<file path="src/rtl/mem_arb_pkg.sv">
// mem_arb_pkg
// Shared definitions for the memory arbiter slice: default widths, the
// request payload record and small width helpers used to size pointers
// and counters.
// No ports (package).
package mem_arb_pkg;

  localparam int ARB_ADDR_W    = 32;
  localparam int ARB_DATA_W    = 32;
  localparam int ARB_BE_W      = ARB_DATA_W / 8;
  localparam int ARB_NUM_CH    = 2;
  localparam int ARB_MAX_OUTST = 4;

  // Request payload as seen on the downstream memory port.
  typedef struct packed {
    logic [ARB_ADDR_W-1:0] addr;
    logic [ARB_DATA_W-1:0] data;
    logic [ARB_BE_W-1:0]   byte_lane;
    logic                  is_write;
  } mem_req_t;

  // Width needed to index n items (never less than one bit).
  function automatic int idx_w(input int n);
    return (n > 1) ? $clog2(n) : 1;
  endfunction

  // Width of an occupancy counter able to hold 0..depth inclusive.
  function automatic int cnt_w(input int depth);
    return $clog2(depth) + 1;
  endfunction

  localparam int ARB_CH_W  = idx_w(ARB_NUM_CH);
  localparam int ARB_CNT_W = cnt_w(ARB_MAX_OUTST);

endpackage

</file>
<file path="src/rtl/id_fifo.sv">
// id_fifo
// Small synchronous FIFO holding the channel IDs of accepted requests in
// acceptance order, so in-order memory responses can be routed back.
// Ports:
//   clock, reset         - clock, synchronous active-high reset
//   push, push_data      - write an entry (ignored when full)
//   pop,  pop_data       - remove the head (ignored when empty); pop_data
//                          always shows the current head
//   full, empty, count   - occupancy status
module id_fifo
  import mem_arb_pkg::*;
#(
  parameter int WIDTH = 1,
  parameter int DEPTH = 4
) (
  input  logic                   clock,
  input  logic                   reset,
  input  logic                   push,
  input  logic [WIDTH-1:0]       push_data,
  input  logic                   pop,
  output logic [WIDTH-1:0]       pop_data,
  output logic                   full,
  output logic                   empty,
  output logic [cnt_w(DEPTH)-1:0] count
);

  localparam int PTR_W = idx_w(DEPTH);
  localparam int CNT_W = cnt_w(DEPTH);

  logic [WIDTH-1:0] store [DEPTH];
  logic [PTR_W-1:0] wr_ptr;
  logic [PTR_W-1:0] rd_ptr;
  logic [CNT_W-1:0] cnt;
  logic             do_push;
  logic             do_pop;

  assign full     = (cnt == CNT_W'(DEPTH));
  assign empty    = (cnt == {CNT_W{1'b0}});
  assign do_push  = push && !full;
  assign do_pop   = pop && !empty;
  assign pop_data = store[rd_ptr];
  assign count    = cnt;

  // Entry storage; contents need no reset because count gates their use.
  always_ff @(posedge clock) begin
    if (do_push) begin
      store[wr_ptr] <= push_data;
    end
  end

  // Pointers and occupancy; DEPTH is a power of two so pointers wrap naturally.
  always_ff @(posedge clock) begin
    if (reset) begin
      wr_ptr <= {PTR_W{1'b0}};
      rd_ptr <= {PTR_W{1'b0}};
      cnt    <= {CNT_W{1'b0}};
    end else begin
      if (do_push) begin
        wr_ptr <= wr_ptr + PTR_W'(1);
      end
      if (do_pop) begin
        rd_ptr <= rd_ptr + PTR_W'(1);
      end
      case ({do_push, do_pop})
        2'b10:   cnt <= cnt + CNT_W'(1);
        2'b01:   cnt <= cnt - CNT_W'(1);
        default: cnt <= cnt;
      endcase
    end
  end

endmodule

</file>
<file path="src/rtl/mem_arbiter.sv">
// mem_arbiter
// Round-robin arbiter sharing one downstream memory port among NUM_CH
// requesters. Accepted channel IDs are queued so in-order memory responses
// are steered back to the right requester with no added latency.
// Ports:
//   clock, reset                 - clock, synchronous active-high reset
//   io_req_valid / io_req_ready  - per-channel handshake
//   io_req_bits_*                - per-channel payload, channel c at slice c
//   io_rsp_valid, io_rsp_bits_*  - per-channel response strobe, shared data
//   io_mem_req_*                 - downstream request (granted channel)
//   io_mem_rsp_*                 - downstream in-order response
//   io_outstanding               - accepted-but-unanswered count
//   io_err_unexpected_rsp        - sticky: response arrived with none pending
module mem_arbiter
  import mem_arb_pkg::*;
#(
  parameter int NUM_CH    = ARB_NUM_CH,
  parameter int ADDR_W    = ARB_ADDR_W,
  parameter int DATA_W    = ARB_DATA_W,
  parameter int MAX_OUTST = ARB_MAX_OUTST
) (
  input  logic                         clock,
  input  logic                         reset,
  input  logic [NUM_CH-1:0]            io_req_valid,
  output logic [NUM_CH-1:0]            io_req_ready,
  input  logic [NUM_CH*ADDR_W-1:0]     io_req_bits_addrRequest,
  input  logic [NUM_CH*DATA_W-1:0]     io_req_bits_dataRequest,
  input  logic [NUM_CH*(DATA_W/8)-1:0] io_req_bits_activeByteLane,
  input  logic [NUM_CH-1:0]            io_req_bits_isWrite,
  output logic [NUM_CH-1:0]            io_rsp_valid,
  output logic [DATA_W-1:0]            io_rsp_bits_dataResponse,
  output logic                         io_mem_req_valid,
  output logic [ADDR_W-1:0]            io_mem_req_bits_addrRequest,
  output logic [DATA_W-1:0]            io_mem_req_bits_dataRequest,
  output logic [DATA_W/8-1:0]          io_mem_req_bits_activeByteLane,
  output logic                         io_mem_req_bits_isWrite,
  input  logic                         io_mem_req_ready,
  input  logic                         io_mem_rsp_valid,
  input  logic [DATA_W-1:0]            io_mem_rsp_bits_dataResponse,
  output logic [cnt_w(MAX_OUTST)-1:0]  io_outstanding,
  output logic                         io_err_unexpected_rsp
);

  localparam int CH_W  = idx_w(NUM_CH);
  localparam int CNT_W = cnt_w(MAX_OUTST);
  localparam int BE_W  = DATA_W / 8;

  logic [CH_W-1:0]   ptr;
  logic              locked;
  logic [CH_W-1:0]   lock_ch;
  logic              err;
  logic [CH_W-1:0]   rr_grant;
  logic              rr_found;
  logic [CH_W-1:0]   grant;
  logic              lock_hold;
  logic              req_valid;
  logic              accept;
  logic              rsp_pop;
  logic              fifo_full;
  logic              fifo_empty;
  logic [CH_W-1:0]   fifo_head;
  logic [CNT_W-1:0]  fifo_count;
  logic [NUM_CH-1:0] one_hot_lsb;

  assign one_hot_lsb = {{(NUM_CH-1){1'b0}}, 1'b1};

  // Round-robin search: first valid channel at or after the pointer, wrapping.
  always_comb begin
    logic [CH_W-1:0] idx;
    rr_grant = ptr;
    rr_found = 1'b0;
    idx      = {CH_W{1'b0}};
    for (int i = 0; i < NUM_CH; i++) begin
      idx = CH_W'((int'(ptr) + i) % NUM_CH);
      if (!rr_found && io_req_valid[idx]) begin
        rr_grant = idx;
        rr_found = 1'b1;
      end else begin
        rr_found = rr_found;
      end
    end
  end

  // A stalled grant stays on its channel only while that channel keeps valid.
  assign lock_hold = locked && io_req_valid[lock_ch];
  assign grant     = lock_hold ? lock_ch : rr_grant;

  assign req_valid        = (|io_req_valid) && !fifo_full && !reset;
  assign accept           = req_valid && io_mem_req_ready;
  assign rsp_pop          = io_mem_rsp_valid && !fifo_empty && !reset;

  assign io_mem_req_valid               = req_valid;
  assign io_mem_req_bits_addrRequest    = io_req_bits_addrRequest[int'(grant)*ADDR_W +: ADDR_W];
  assign io_mem_req_bits_dataRequest    = io_req_bits_dataRequest[int'(grant)*DATA_W +: DATA_W];
  assign io_mem_req_bits_activeByteLane = io_req_bits_activeByteLane[int'(grant)*BE_W +: BE_W];
  assign io_mem_req_bits_isWrite        = io_req_bits_isWrite[grant];

  assign io_req_ready             = accept ? (one_hot_lsb << grant) : {NUM_CH{1'b0}};
  assign io_rsp_valid             = rsp_pop ? (one_hot_lsb << fifo_head) : {NUM_CH{1'b0}};
  assign io_rsp_bits_dataResponse = io_mem_rsp_bits_dataResponse;
  assign io_outstanding           = fifo_count;
  assign io_err_unexpected_rsp    = err;

  id_fifo #(
    .WIDTH (CH_W),
    .DEPTH (MAX_OUTST)
  ) u_id_fifo (
    .clock     (clock),
    .reset     (reset),
    .push      (accept),
    .push_data (grant),
    .pop       (rsp_pop),
    .pop_data  (fifo_head),
    .full      (fifo_full),
    .empty     (fifo_empty),
    .count     (fifo_count)
  );

  // Priority pointer, stall lock and sticky unexpected-response flag.
  always_ff @(posedge clock) begin
    if (reset) begin
      ptr     <= {CH_W{1'b0}};
      locked  <= 1'b0;
      lock_ch <= {CH_W{1'b0}};
      err     <= 1'b0;
    end else begin
      if (accept) begin
        ptr <= (grant == CH_W'(NUM_CH - 1)) ? {CH_W{1'b0}} : grant + CH_W'(1);
      end else begin
        ptr <= ptr;
      end
      if (req_valid && !io_mem_req_ready) begin
        locked  <= 1'b1;
        lock_ch <= grant;
      end else begin
        locked  <= 1'b0;
        lock_ch <= lock_ch;
      end
      // An empty queue means the response belongs to nobody, even if a push lands this cycle.
      if (io_mem_rsp_valid && fifo_empty) begin
        err <= 1'b1;
      end else begin
        err <= err;
      end
    end
  end

endmodule

</file>
<file path="config.mk">
export PLATFORM = ihp-sg13g2
export DESIGN_NAME = mem_arbiter
export DESIGN_NICKNAME = d
export VERILOG_FILES = /design/src/rtl/mem_arb_pkg.sv /design/src/rtl/id_fifo.sv /design/src/rtl/mem_arbiter.sv
export SDC_FILE = /design/constraint.sdc
export NUM_CORES = 1
export LEC_CHECK = 0
export BUFFER_PORTS_ARGS = -buffer_cell sg13g2_buf_2
export CORE_MARGIN = 20
export CORE_UTILIZATION = 37
export CTS_BUF_LIST = sg13g2_buf_16
export DETAILED_ROUTE_END_ITERATION = 8
export HOLD_SLACK_MARGIN = 0.15
export PLACE_DENSITY = 0.95
export SLEW_MARGIN = 20
export SYNTH_ARGS = -nofsm -noshare
export SYNTH_HDL_FRONTEND = slang
export SYNTH_SLANG_ARGS = --single-unit
export TNS_END_PERCENT = 5
</file>
<file path="constraint.sdc">
create_clock -name clock -period 1.6 [get_ports clock]
set_clock_uncertainty 0.05 [all_clocks]
set_input_delay 0.08 -clock clock [delete_from_list [all_inputs] [get_ports clock]]
set_output_delay 0.08 -clock clock [all_outputs]
set_load 0.01 [all_outputs]
</file>
**After elaboration in Yosys (flattened, before gate mapping)**

Memory sizes are Yosys's and may differ from the RTL's. A register that Yosys moved wholly into a read port is not among the register bits.
Index checks and enable logic that the tools add are counted.
Widths: inputs -> output; s select.

- Register bits after elaboration: 11
- Bits in writable memories: 4
- Memories: 1
- Output and inout port bits: 110

Memories:

| memory | depth | width | read ports | clocked after memory_dff | write ports | line | RTL |
|---|---|---|---|---|---|---|---|
| u_id_fifo.store | 4 | 1 | 1 | 1 | 1 | id_fifo.sv:30 | `logic [WIDTH-1:0] store [DEPTH];` |

- Shift-type cells: 5
- Reduce and logical (&&, ||, !) cells: 19
- Magnitude comparators: 4
- Equal/unequal tests: 3
- Add/subtract/negate cells: 6
- Multiplexer cells: 20

Operators with widths:

| operator | count |
|---|---|
| $shiftx 64x7->32 | 2 |
| $mux 1 | 15 |
| $logic_and 1x1->1 | 11 |
| $lt 1x2->1 const B | 4 |
| $mux 2 | 4 |
| $shiftx 8x4->4 | 1 |
| $pmux 3 s2 | 1 |
| $logic_not 1->1 | 5 |
| $add 2x1->2 const B | 2 |
| $shl 1x1->2 const A | 2 |
| $add 3x1->3 const B | 1 |
| $eq 3x3->1 const B | 1 |
| $logic_not 3->1 | 1 |
| $sub 3x1->3 const B | 1 |
| $add 1x1->1 const B | 2 |
| $eq 2x1->1 const B | 1 |
| $eq 2x2->1 const B | 1 |
| $reduce_bool 2->1 | 1 |
| $reduce_or 2->1 | 1 |

**Longest topological paths before layout**

Gate-level depths: netlist of run 1.

- Depth after elaboration: 9
- Gate-level depth with buffers: 7
- Mapped depth without buffers: 4

**Hierarchy**

From an unflattened synthesis of run 1, not the netlist that was laid out.

- Cell total of the unflattened synthesis: 209
- Area total of the unflattened synthesis: 3599.7 um^2

Modules (own cells, without submodules):

| module | seq. area each (um^2) | cells an instance | area an instance (um^2) | instances |
|---|---|---|---|---|
| mem_arbiter | 196.0 | 144 | 2326.0 | 1 |
| id_fifo | 636.9 | 65 | 1273.7 | 1 |

**Worst setup path after synthesis of run 1**

Ideal clock, no wire load.

- Kind: reg-to-reg
- Start: register u_id_fifo.cnt[0] (netlist: u_id_fifo.count[0])
- End: memory u_id_fifo.store[3]
- Buffers on the path: 2
- Clock period less this slack: 1033 ps
- Required time: 1432 ps
- Cell stages (with the launch flop): 7
- Path slack: 567 ps
- Setup time: 118 ps
- Arrival time: 866 ps
- Cells stage by stage: dfrbpq_1 nor2_1 a221oi_1 buf_2 buf_8 nand3_1 mux2_1

- Longest elaborated chain between the ends: 8

RTL lines:

| what | line | RTL |
|---|---|---|
| from (decl) | id_fifo.sv:33 | `logic [CNT_W-1:0] cnt;` |
| from (signal assigned) | id_fifo.sv:56 | `cnt <= {CNT_W{1'b0}};` |
| from (signal assigned) | id_fifo.sv:65 | `2'b10: cnt <= cnt + CNT_W'(1);` |
| from (signal assigned) | id_fifo.sv:66 | `2'b01: cnt <= cnt - CNT_W'(1);` |
| $eq 3x3->1 * | id_fifo.sv:37 | `assign full = (cnt == CNT_W'(DEPTH));` |
| $logic_not 1->1 * | id_fifo.sv:39, mem_arbiter.sv:88 |  |
| $logic_and 1x1->1 (2 in a row) | mem_arbiter.sv:88 | `assign req_valid = (\|io_req_valid) && !fifo_full && !reset;` |
| $logic_and 1x1->1 | mem_arbiter.sv:89 | `assign accept = req_valid && io_mem_req_ready;` |
| $logic_and 1x1->1 * | id_fifo.sv:39 | `assign do_push = push && !full;` |
| $mux 1 * | id_fifo.sv:46 | `if (do_push) begin` |
| $mux 1 (not written as such) * | id_fifo.sv:47 | `store[wr_ptr] <= push_data;` |
| to (decl) | id_fifo.sv:30 |  |

Mark *: on every way between the ends. The rest lies on a longest branch, timed or not.

**Final worst setup path of run 1**

- Start: register locked
- End: output io_mem_req_bits_addrRequest[10]

- Longest elaborated chain between the ends: 3

RTL lines:

| what | line | RTL |
|---|---|---|
| from (decl) | mem_arbiter.sv:49 | `logic locked;` |
| from (signal assigned) | mem_arbiter.sv:123 | `locked <= 1'b0;` |
| from (signal assigned) | mem_arbiter.sv:133 | `locked <= 1'b1;` |
| from (signal assigned) | mem_arbiter.sv:136 | `locked <= 1'b0;` |
| $logic_and 1x1->1 | mem_arbiter.sv:85 | `assign lock_hold = locked && io_req_valid[lock_ch];` |
| $mux 1 | mem_arbiter.sv:86 | `assign grant = lock_hold ? lock_ch : rr_grant;` |
| $shiftx 64x7->32 | mem_arbiter.sv:93 | `assign io_mem_req_bits_addrRequest = io_req_bits_addrRequest[int'(grant)*ADDR_W +: ADDR_W];` |
| to (decl) | mem_arbiter.sv:33 | `output logic [ADDR_W-1:0] io_mem_req_bits_addrRequest,` |

No other way between the ends.

==> reports/qor.yml, run 1 <==
peakVddDrop_mv: 4.61
fp.dieH_um: 136
dpl_cell_area_um2: 5090
drv_fanout: 0
antennaDiodeCount: 0
cts_tree: "built"
cp-start-kind: "flip-flop"
max-cap-violations: 0
synth_warnings: 1
slew-limit-headroom_pct: 88.0
syn_inst: 196
cts.sinks: 17
power_density_nw_per_um2: 334
crit_chain: "nor2b_1 -> o21ai_1 -> and2_1 -> buf_8 -> buf_1 -> mux2_1 -> buf_2"
nWellTaps: 0
initial_utilization_pct: 39.2
drive_gt1_share_pct: 53.5
worst_hold_path_type: "in2reg"
antenna_found_initial: 0
grt_pass1_vias: 2398
avgSynthCellArea_um2: 17.3
finalInstanceArea_um2: 5890
route.detailed.drc: 0
post_drt_wl_per_cell_um: 40.5
cp.arrival_ns: 1.32
hold_viol: 0
fin_crit_ns: 1.45
gp_congestion: 0.649
cp-end-kind: "output pin"
dieArea_um2: 18400
gr-total-overflow: 0
clock.fmax_ghz: 0.692
finalSetupViolations: 0
grt_pass1_wl_mm: 22.9
rows: 24
critPathBufInv: 3
cp_top_family: "buffers and inverters"
crit_fanout: 7
cts_setup_buffers: 0
die_w_um: 136
final_core_util_pct: 68.3
insertion_delay_ns: 0.13
path_clk_slew_ns: 0.02
grt_usage_pct: 12.3
cts_buffer_depth: 2
vias_per_cell: 5.55
antenna_left: 0
area_growth_pct: 74.0
cp_slowest_cell: "mux2_1"
fin_nets: 624
fin_hold_ws_ns: 0.176
synth_cell_types: 29
dpl.hpwl_mm: 12.7
required_ns: 1.47
tightestPinTransition_ns: 0.301
synth-seq-cells: 17
critPathKind: "reg2out"
fin_crit_sh_pct: 90.3
vias: 2490
routed_wirelength_mm: 18.2
h-tree-depth: 2
p_leak_nw: 234
synthesis.area_um2: 3380
ys_seq_area_share_pct: 24.6
fin_tns_setup_ns: 0
grt_max_degree: 9
port_buffers: 221
slowest_delay_ns: 0.22
ioPinCount: 286
drt-initial-drc-count: 212
first_pass_iters: 4
outcome: "finished, final reports clean"
root_buffer: "buf_16"
core_area_um2: 8620
rsz0062_at_grt: "false"
slew_violations: 0
cts_buffers: 5
tightest hold or removal path: cells and delay by family:
kind | cells | cell delay (ns)
buffers and inverters | 1 | 0.08
and+or+nand+nor | 1 | 0.05
AOI/OAI and AO/OA | 1 | 0.10
power breakdown:
group	switching [mW]	internal [mW]
Combinational	0.301	0.410
Sequential	0.0198	0.627
Clock	0.149	0.459
cell usage in the layout, fill, tap and decap left out, types with 4 or more instances in the layout:
master,instances
and2_1,5
dlygate4sd3_1,34
nor2_1,10
buf_1,11
a21oi_1,6
mux2_2,6
tiehi,17
buf_16,5
mux2_1,70
dfrbpq_1,17
nand3_1,4
buf_2,225
inv_1,10
routing by layer:
metal / routed length (um) / share of wire [%] / track usage (%) / vias to the layer above
Metal1: - / - / - / 1153
Metal2: 9310 / 51 / 30.5 / 1210
Metal3: 7720 / 42 / 18.0 / 123
Metal4: 1120 / 6.2 / 2.42 / 4
Metal5: 23 / 0.13 / 0 / -
through the flow:
step	power, mW	setup WS (ns)	instances
floorplan	1.04	0.567	212
global placement	1.25	0.345	407
detailed placement	1.27	0.303	407
CTS	1.95	0.139	449
global route	2.03	0.0553	449
finish	1.97	0.155	449
synthesized netlist by cell type, drive strengths merged:
cell type   n  share of area (%)
nand3b      1               0.38
or2         1               0.27
xnor2       2               0.86
nor2       10                2.1
mux4        1                1.1
dfrbpq     17                 25
inv         8                1.3
a21oi       6                1.6
tiehi       1               0.21
buf        44                 18
and2        5                1.3
and4        1               0.43
a21o        3                1.1
nand3       4                1.1
xor2        1               0.43
a221oi      2               0.86
nor4        1               0.32
nand2       1               0.21
nand2b      3               0.80
o21ai       2               0.54
nor3        3               0.80
mux2       76                 41
nor2b       2               0.54
nand4       1               0.32
area by class of cell:
class / count / area [um2]
Multi-Input combinational cell: 126 / 1900
Tie cell: 17 / 123
Timing Repair Buffer: 273 / 2740
Sequential cell: 17 / 833
Clock buffer: 5 / 227
Clock inverter: 3 / 16.3
Inverter: 8 / 45.4
Fill cell: 393 / 2740
final timing paths:
| check | from | slack [ns] | depth (start not counted) | to |
|---|---|---|---|---|
| max | locked | 0.15 | 7 | io_mem_req_bits_addrRequest[10] |
| min | io_mem_rsp_valid | 0.18 | 3 | io_err_unexpected_rsp |
| max reg2reg | locked | 0.43 | 6 | u_id_fifo.store[2] |
| min reg2reg | u_id_fifo.store[3] | 0.27 | 1 | u_id_fifo.store[3] |
cells by family (layout without fill, tap and decap cells):
logic type	count (synthesis)	count (layout)	synth area share (%)
buf+inv	52	289	18.9
flops	17	17	24.6
mux	77	77	42.2
other cells	1	17	0.215
compound gates	13	13	4.13
simple gates	33	33	8.64
xor+xnor	3	3	1.29
repair_timing:
action	in CTS	in global routing
hold buffers	34	0
gates resized for setup	0	1
hold endpoints to repair	40	0
setup endpoints to repair	0	1
(Power assumes the default switching activity.)
==> inputs of run 2 (changes only) <==
--- a/config.mk
+++ b/config.mk
@@ -6,8 +6,10 @@
 export NUM_CORES = 1
 export LEC_CHECK = 0
 export BUFFER_PORTS_ARGS = -buffer_cell sg13g2_buf_2
+export CELL_PAD_IN_SITES_DETAIL_PLACEMENT = 2
+export CELL_PAD_IN_SITES_GLOBAL_PLACEMENT = 2
 export CORE_MARGIN = 20
-export CORE_UTILIZATION = 37
+export CORE_UTILIZATION = 18
 export CTS_BUF_LIST = sg13g2_buf_16
 export DETAILED_ROUTE_END_ITERATION = 8
 export HOLD_SLACK_MARGIN = 0.15
==> run 2 against run 1 <==
Compared with the run above: power decreased by 0.23%; clock power rose by 0.8%; cell count grew 0.89%; sequential share of layout area down 0.087 points; non-clock buffer count up 4; critical path depth is the same; sequential power about the same; maximum frequency fell by 0.20%; flip-flop and latch count is the same; register-to-register slack lost 0.20 ns.
==> reports/qor.yml, run 2 (same netlist as run 1, synthesis figures left out) <==
path_clk_slew_ns: 0.02
antenna_found_initial: 0
p_leak_nw: 801
cts_tree: "built"
drt-initial-drc-count: 132
mostFrequentLayoutCells: "224 x buf_2, 70 x mux2_1, 36 x dlygate4sd3_1, 17 x dfrbpq_1, 17 x tiehi"
rsz0062_at_grt: "false"
slew_violations: 0
grt_pass1_wl_mm: 23.9
fin_cells: 453
port_buffers: 221
drive_gt1_share_pct: 52.8
post_drt_wl_per_cell_um: 40.4
grt_usage_pct: 7.23
die_w_um: 177
finalSetupViolations: 0
root_buffer: "buf_16"
antennaDiodeCount: 0
cp-end-kind: "output pin"
gp_congestion: 0.638
worst_hold_path_type: "reg2reg"
nWellTaps: 0
drv_fanout: 0
rows: 35
power_density_nw_per_um2: 331
fin_crit_sh_pct: 90.5
ioPinCount: 286
required_ns: 1.47
first_pass_iters: 4
antenna_left: 0
regArea_um2: 833
fin_crit_ns: 1.45
cp-start-kind: "flip-flop"
max-cap-violations: 0
peakVddDrop_mv: 5.75
crit_fanout: 8
grt_max_degree: 9
initial_utilization_pct: 18.7
cp.arrival_ns: 1.32
h-tree-depth: 2
core_area_um2: 18100
clock.fmax_ghz: 0.691
nFillCells: 1281
outcome: "finished, final reports clean"
fin_nets: 628
vias: 2289
hold_viol: 0
routed_wirelength_mm: 18.3
area_growth_pct: 75.1
gr-total-overflow: 0
dieArea_um2: 31400
insertion_delay_ns: 0.13
fin_tns_setup_ns: 0
slew-limit-headroom_pct: 85.9
multi_input_area_um2: 1900
grt_pass1_vias: 2408
dpl.hpwl_mm: 14.0
mostFrequentLayoutCell: "buf_2"
fp.dieH_um: 177
fin_hold_ws_ns: 0.237
cts_buffer_depth: 2
cts_buffers: 5
tightestPinTransition_ns: 0.354
dp_cells: 409
route.detailed.drc: 0
critPathKind: "reg2out"
cts.sinks: 17
cts_setup_buffers: 0
vias_per_cell: 5.05
## run 2: cell count changes in the layout (fill, tap and decap cells not counted)
cell,before,now
buf_1,11,14
buf_8,2,1
dlygate4sd3_1,34,36
buf_2,225,224
buf_4,1,2
## run 2: final cells by class
class,instances,share of cell area (%)
timing repair buffer,277,46.8
multi-input combinational,126,32.1
sequential,17,14.1
clock buffer,5,3.83
tie,17,2.08
inverter,8,0.766
clock inverter,3,0.276
## run 2: power breakdown
group          switching, mW  total, mW  internal, mW
logic                  0.291      0.702         0.411
registers             0.0193      0.647         0.627
clock network          0.154      0.614         0.460
## run 2: path summary, 6_finish.rpt
kind | start | endpoint | slack [ns] | cells after the start
setup / recovery | locked | io_mem_req_bits_addrRequest[0] | 0.15 | 7
hold / removal | io_err_unexpected_rsp | io_err_unexpected_rsp | 0.24 | 2
setup reg to reg | u_id_fifo.count[0] | lock_ch | 0.23 | 5
hold reg to reg | io_err_unexpected_rsp | io_err_unexpected_rsp | 0.24 | 2
## run 2: critical path, cell delays in order, from the launching register on
cell	delay, ns
dfrbpq_1	0.17
nor2b_1	0.08
o21ai_1	0.12
and2_1	0.15
buf_4	0.14
buf_1	0.21
mux2_1	0.22
buf_2	0.10
## run 2: what timing repair did
action,CTS,global route
hold buffers,36,0
endpoints found under the hold margin,35,0
resized for setup,0,0
## run 2: metal layers
metal | global-route usage, % | up-vias | wire length (um)
Metal5 | 0 | - | 0
Metal4 | 0.437 | 0 | 496
Metal3 | 10.2 | 63 | 7600
Metal2 | 19.5 | 1064 | 10200
Metal1 | - | 1162 | -
## run 2: per-stage QoR
stage / total power [mW] / util [%] / worst slack [ns] / cell area, um2
5_1_grt: 2.04 / 32.7 / 0.0363 / 5920
2_1_floorplan: 1.04 / - / 0.567 / 3500
3_5_place_dp: 1.28 / 28.1 / 0.292 / 5090
3_3_place_gp: 1.25 / 28.1 / 0.344 / 5090
4_1_cts: 1.97 / 32.7 / 0.135 / 5920
6_report: 1.96 / 32.7 / 0.152 / 5920
==> inputs of run 3 (changes only) <==
--- a/config.mk
+++ b/config.mk
@@ -5,11 +5,12 @@
 export SDC_FILE = /design/constraint.sdc
 export NUM_CORES = 1
 export LEC_CHECK = 0
+export ABC_AREA = 1
 export BUFFER_PORTS_ARGS = -buffer_cell sg13g2_buf_2
 export CELL_PAD_IN_SITES_DETAIL_PLACEMENT = 2
 export CELL_PAD_IN_SITES_GLOBAL_PLACEMENT = 2
 export CORE_MARGIN = 20
-export CORE_UTILIZATION = 18
+export CORE_UTILIZATION = 17
 export CTS_BUF_LIST = sg13g2_buf_16
 export DETAILED_ROUTE_END_ITERATION = 8
 export HOLD_SLACK_MARGIN = 0.15
==> run 3 against run 2 <==
Compared with the run above: design area shrank 1.2%; highest routed layer unchanged; cell count grew 2.9%; critical endpoint is now io_mem_req_bits_addrRequest[27]; critical path depth grew 1; largest cell class unchanged.
==> reports/qor.yml, run 3 <==
outcome: "finished, final reports clean"
synthesis.area_um2: 3220
rsz0062_at_grt: "false"
fp.dieH_um: 178
reg2reg_from: "u_id_fifo.count[0]"
fin_crit_ns: 1.47
avgSynthCellArea_um2: 15.1
yosysMostFrequentCell: "mux2_1"
crit_fanout: 8
reg2reg_to: "u_id_fifo.store[1]"
slew_violations: 0
routed_wirelength_mm: 19.1
tightestPinTransition_ns: 0.248
dieArea_um2: 31500
dpl.hpwl_mm: 15.0
grt_usage_pct: 7.67
crit_path_start: "locked"
p_int_mw: 1.55
vias: 2356
drive_gt1_share_pct: 51.3
p_leak_nw: 800
mostFrequentLayoutCells: "224 x buf_2, 69 x mux2_1, 36 x dlygate4sd3_1, 21 x nand2_1"
finalSetupViolations: 0
fin_nets: 641
cts_buffer_depth: 2
nFillCells: 1325
power_density_nw_per_um2: 358
cp-end-kind: "output pin"
yosysTopAreaCellShare_pct: 38.9
p_comb_share_pct: 37.2
port_buffers: 221
synthTopCellsByArea: "mux2_1 39%, dfrbpq_1 26%, buf_1 7.2%"
cp.arrival_ns: 1.34
route.detailed.drc: 0
drv_fanout: 0
fin_crit_sh_pct: 91.6
regArea_um2: 833
vias_per_cell: 5.06
cts_tree: "built"
path_clk_slew_ns: 0.02
cts_buffers: 5
multi_input_area_um2: 1900
ys_seq_area_share_pct: 25.9
fin_tns_setup_ns: 0
grt_max_degree: 9
initial_utilization_pct: 17.7
antenna_found_initial: 0
nWellTaps: 0
hold_viol: 0
synth_area_leader_cell: "mux2_1"
swShare_pct: 26.2
root_buffer: "buf_16"
gr-total-overflow: 0
cp-start-kind: "flip-flop"
metal3_usage_pct: 10.2
grtUsagemetal4_pct: 0.203
rows: 35
antennaDiodeCount: 0
first_pass_iters: 4
p_clk_share_pct: 29.6
insertion_delay_ns: 0.13
dp_cells: 422
yosys-top-cells-count: "69 x mux2_1, 32 x buf_1, 21 x nand2_1"
area_growth_pct: 81.8
h-tree-depth: 2
gr-usage-metal2_pct: 21.7
die_w_um: 178
dpl_cell_area_um2: 5020
fin_cells: 466
antenna_left: 0
required_ns: 1.47
busiest_layer: "Metal2"
core_area_um2: 18200
syn_inst: 213
ioPinCount: 286
switchingPower_mw: 0.549
critPathKind: "reg2out"
rrSetupSlack_ns: 0.45
synth_warnings: 1
synthFlopType: "dfrbpq_1"
slew-limit-headroom_pct: 90.1
peakVddDrop_mv: 5.65
gp_congestion: 0.578
clock.fmax_ghz: 0.682
synth-seq-cells: 17
synth_cell_types: 23
cts.sinks: 17
cts_setup_buffers: 0
seqPwrFrac_pct: 33.2
mostFrequentLayoutCell: "buf_2"
max-cap-violations: 0
drt-initial-drc-count: 125
grt_pass1_vias: 2471
crit_end: "io_mem_req_bits_addrRequest[27]"
post_drt_wl_per_cell_um: 40.9
worst_hold_path_type: "reg2reg"
finalInstanceArea_um2: 5850
worstRegToRegCells: 6
grt_pass1_wl_mm: 25.1
## run 3: changes by cell type in the layout (fill, tap and decap cells not counted), sizes merged, moves of 4 or more
cell	before	now
nand2	1	25
buf	246	238
mux2	76	69
nand3	4	9
inv	11	15
and2	5	1
o21ai	2	11
## run 3: worst max-delay path, cell delays in order (launching register included)
cell and delay [ns]:
dfrbpq_1 0.19, nand2_1 0.06, a21o_1 0.11, nand2_1 0.04, buf_2 0.12, buf_1 0.15, buf_1 0.22, mux2_1 0.21
buf_2 0.09
## run 3: metal layers
metal   share of wire [%]  vias to the layer above  wire length [um]
Metal1                  -                     1200                 -
Metal2                 58                     1120             11100
Metal3                 40                       36              7580
Metal4                1.9                        0               358
Metal5                  0                        -                 0
## run 3: logic make-up (layout without fill, tap and decap cells)
family / count (synthesis) / in the layout / synth area share, %
other: 1 / 17 / 0.226
DFF: 17 / 17 / 25.9
AOI/OAI and AO/OA: 17 / 17 / 5.08
xor gates and xnor gates: 1 / 1 / 0.451
and+or+nand+nor: 56 / 56 / 14.6
muxes: 69 / 69 / 38.9
buffers and inverters: 52 / 289 / 14.9
## run 3: how the worst min path moves through the flow
stage / startpoint / end / slack (ns) / cells after the start
after floorplan: reset / io_err_unexpected_rsp / 0.08 / 1
after global placement: io_mem_rsp_bits_dataResponse[11] / io_rsp_bits_dataResponse[11] / 0.11 / 0
after detailed placement: io_mem_rsp_bits_dataResponse[11] / io_rsp_bits_dataResponse[11] / 0.11 / 0
after CTS: u_id_fifo.store[2] / u_id_fifo.store[2] / 0.24 / 2
after global routing: u_id_fifo.rd_ptr[1] / u_id_fifo.rd_ptr[1] / 0.26 / 1
final: u_id_fifo.rd_ptr[1] / u_id_fifo.rd_ptr[1] / 0.24 / 1
## run 3: layout make-up
class / instances / share of cell area [%]
clock buffer: 5 / 3.88
clock inverter: 3 / 0.279
inverter: 12 / 1.15
multi-input combinational: 143 / 32.4
sequential: 17 / 14.2
tie: 17 / 2.11
timing repair buffer: 269 / 45.9
## run 3: metrics by stage
stage | setup slack (ns) | total power, mW | hold slack (ns) | utilization [%]
floorplan | 0.619 | 1.09 | 0.0827 | -
global placement | 0.289 | 1.36 | 0.110 | 27.6
detailed placement | 0.222 | 1.40 | 0.110 | 27.6
CTS | 0.0641 | 2.10 | 0.243 | 32.2
global route | 0.00269 | 2.19 | 0.259 | 32.2
finish | 0.135 | 2.10 | 0.242 | 32.2
## run 3: power groups by stage
stage          clock network, mW  registers [mW]  logic, mW
3_3_place_gp                   0           0.696      0.667
3_5_place_dp                   0           0.700      0.697
6_report                   0.620           0.696      0.780
2_1_floorplan                  0           0.696      0.398
5_1_grt                    0.650           0.701      0.840
4_1_cts                    0.632           0.697      0.775
## run 3: timing repair
action / in CTS / in global routing
resized for setup: 0 / 1
endpoints found under the setup margin: 0 / 8
endpoints found under the hold margin: 39 / 0
hold buffers: 36 / 0
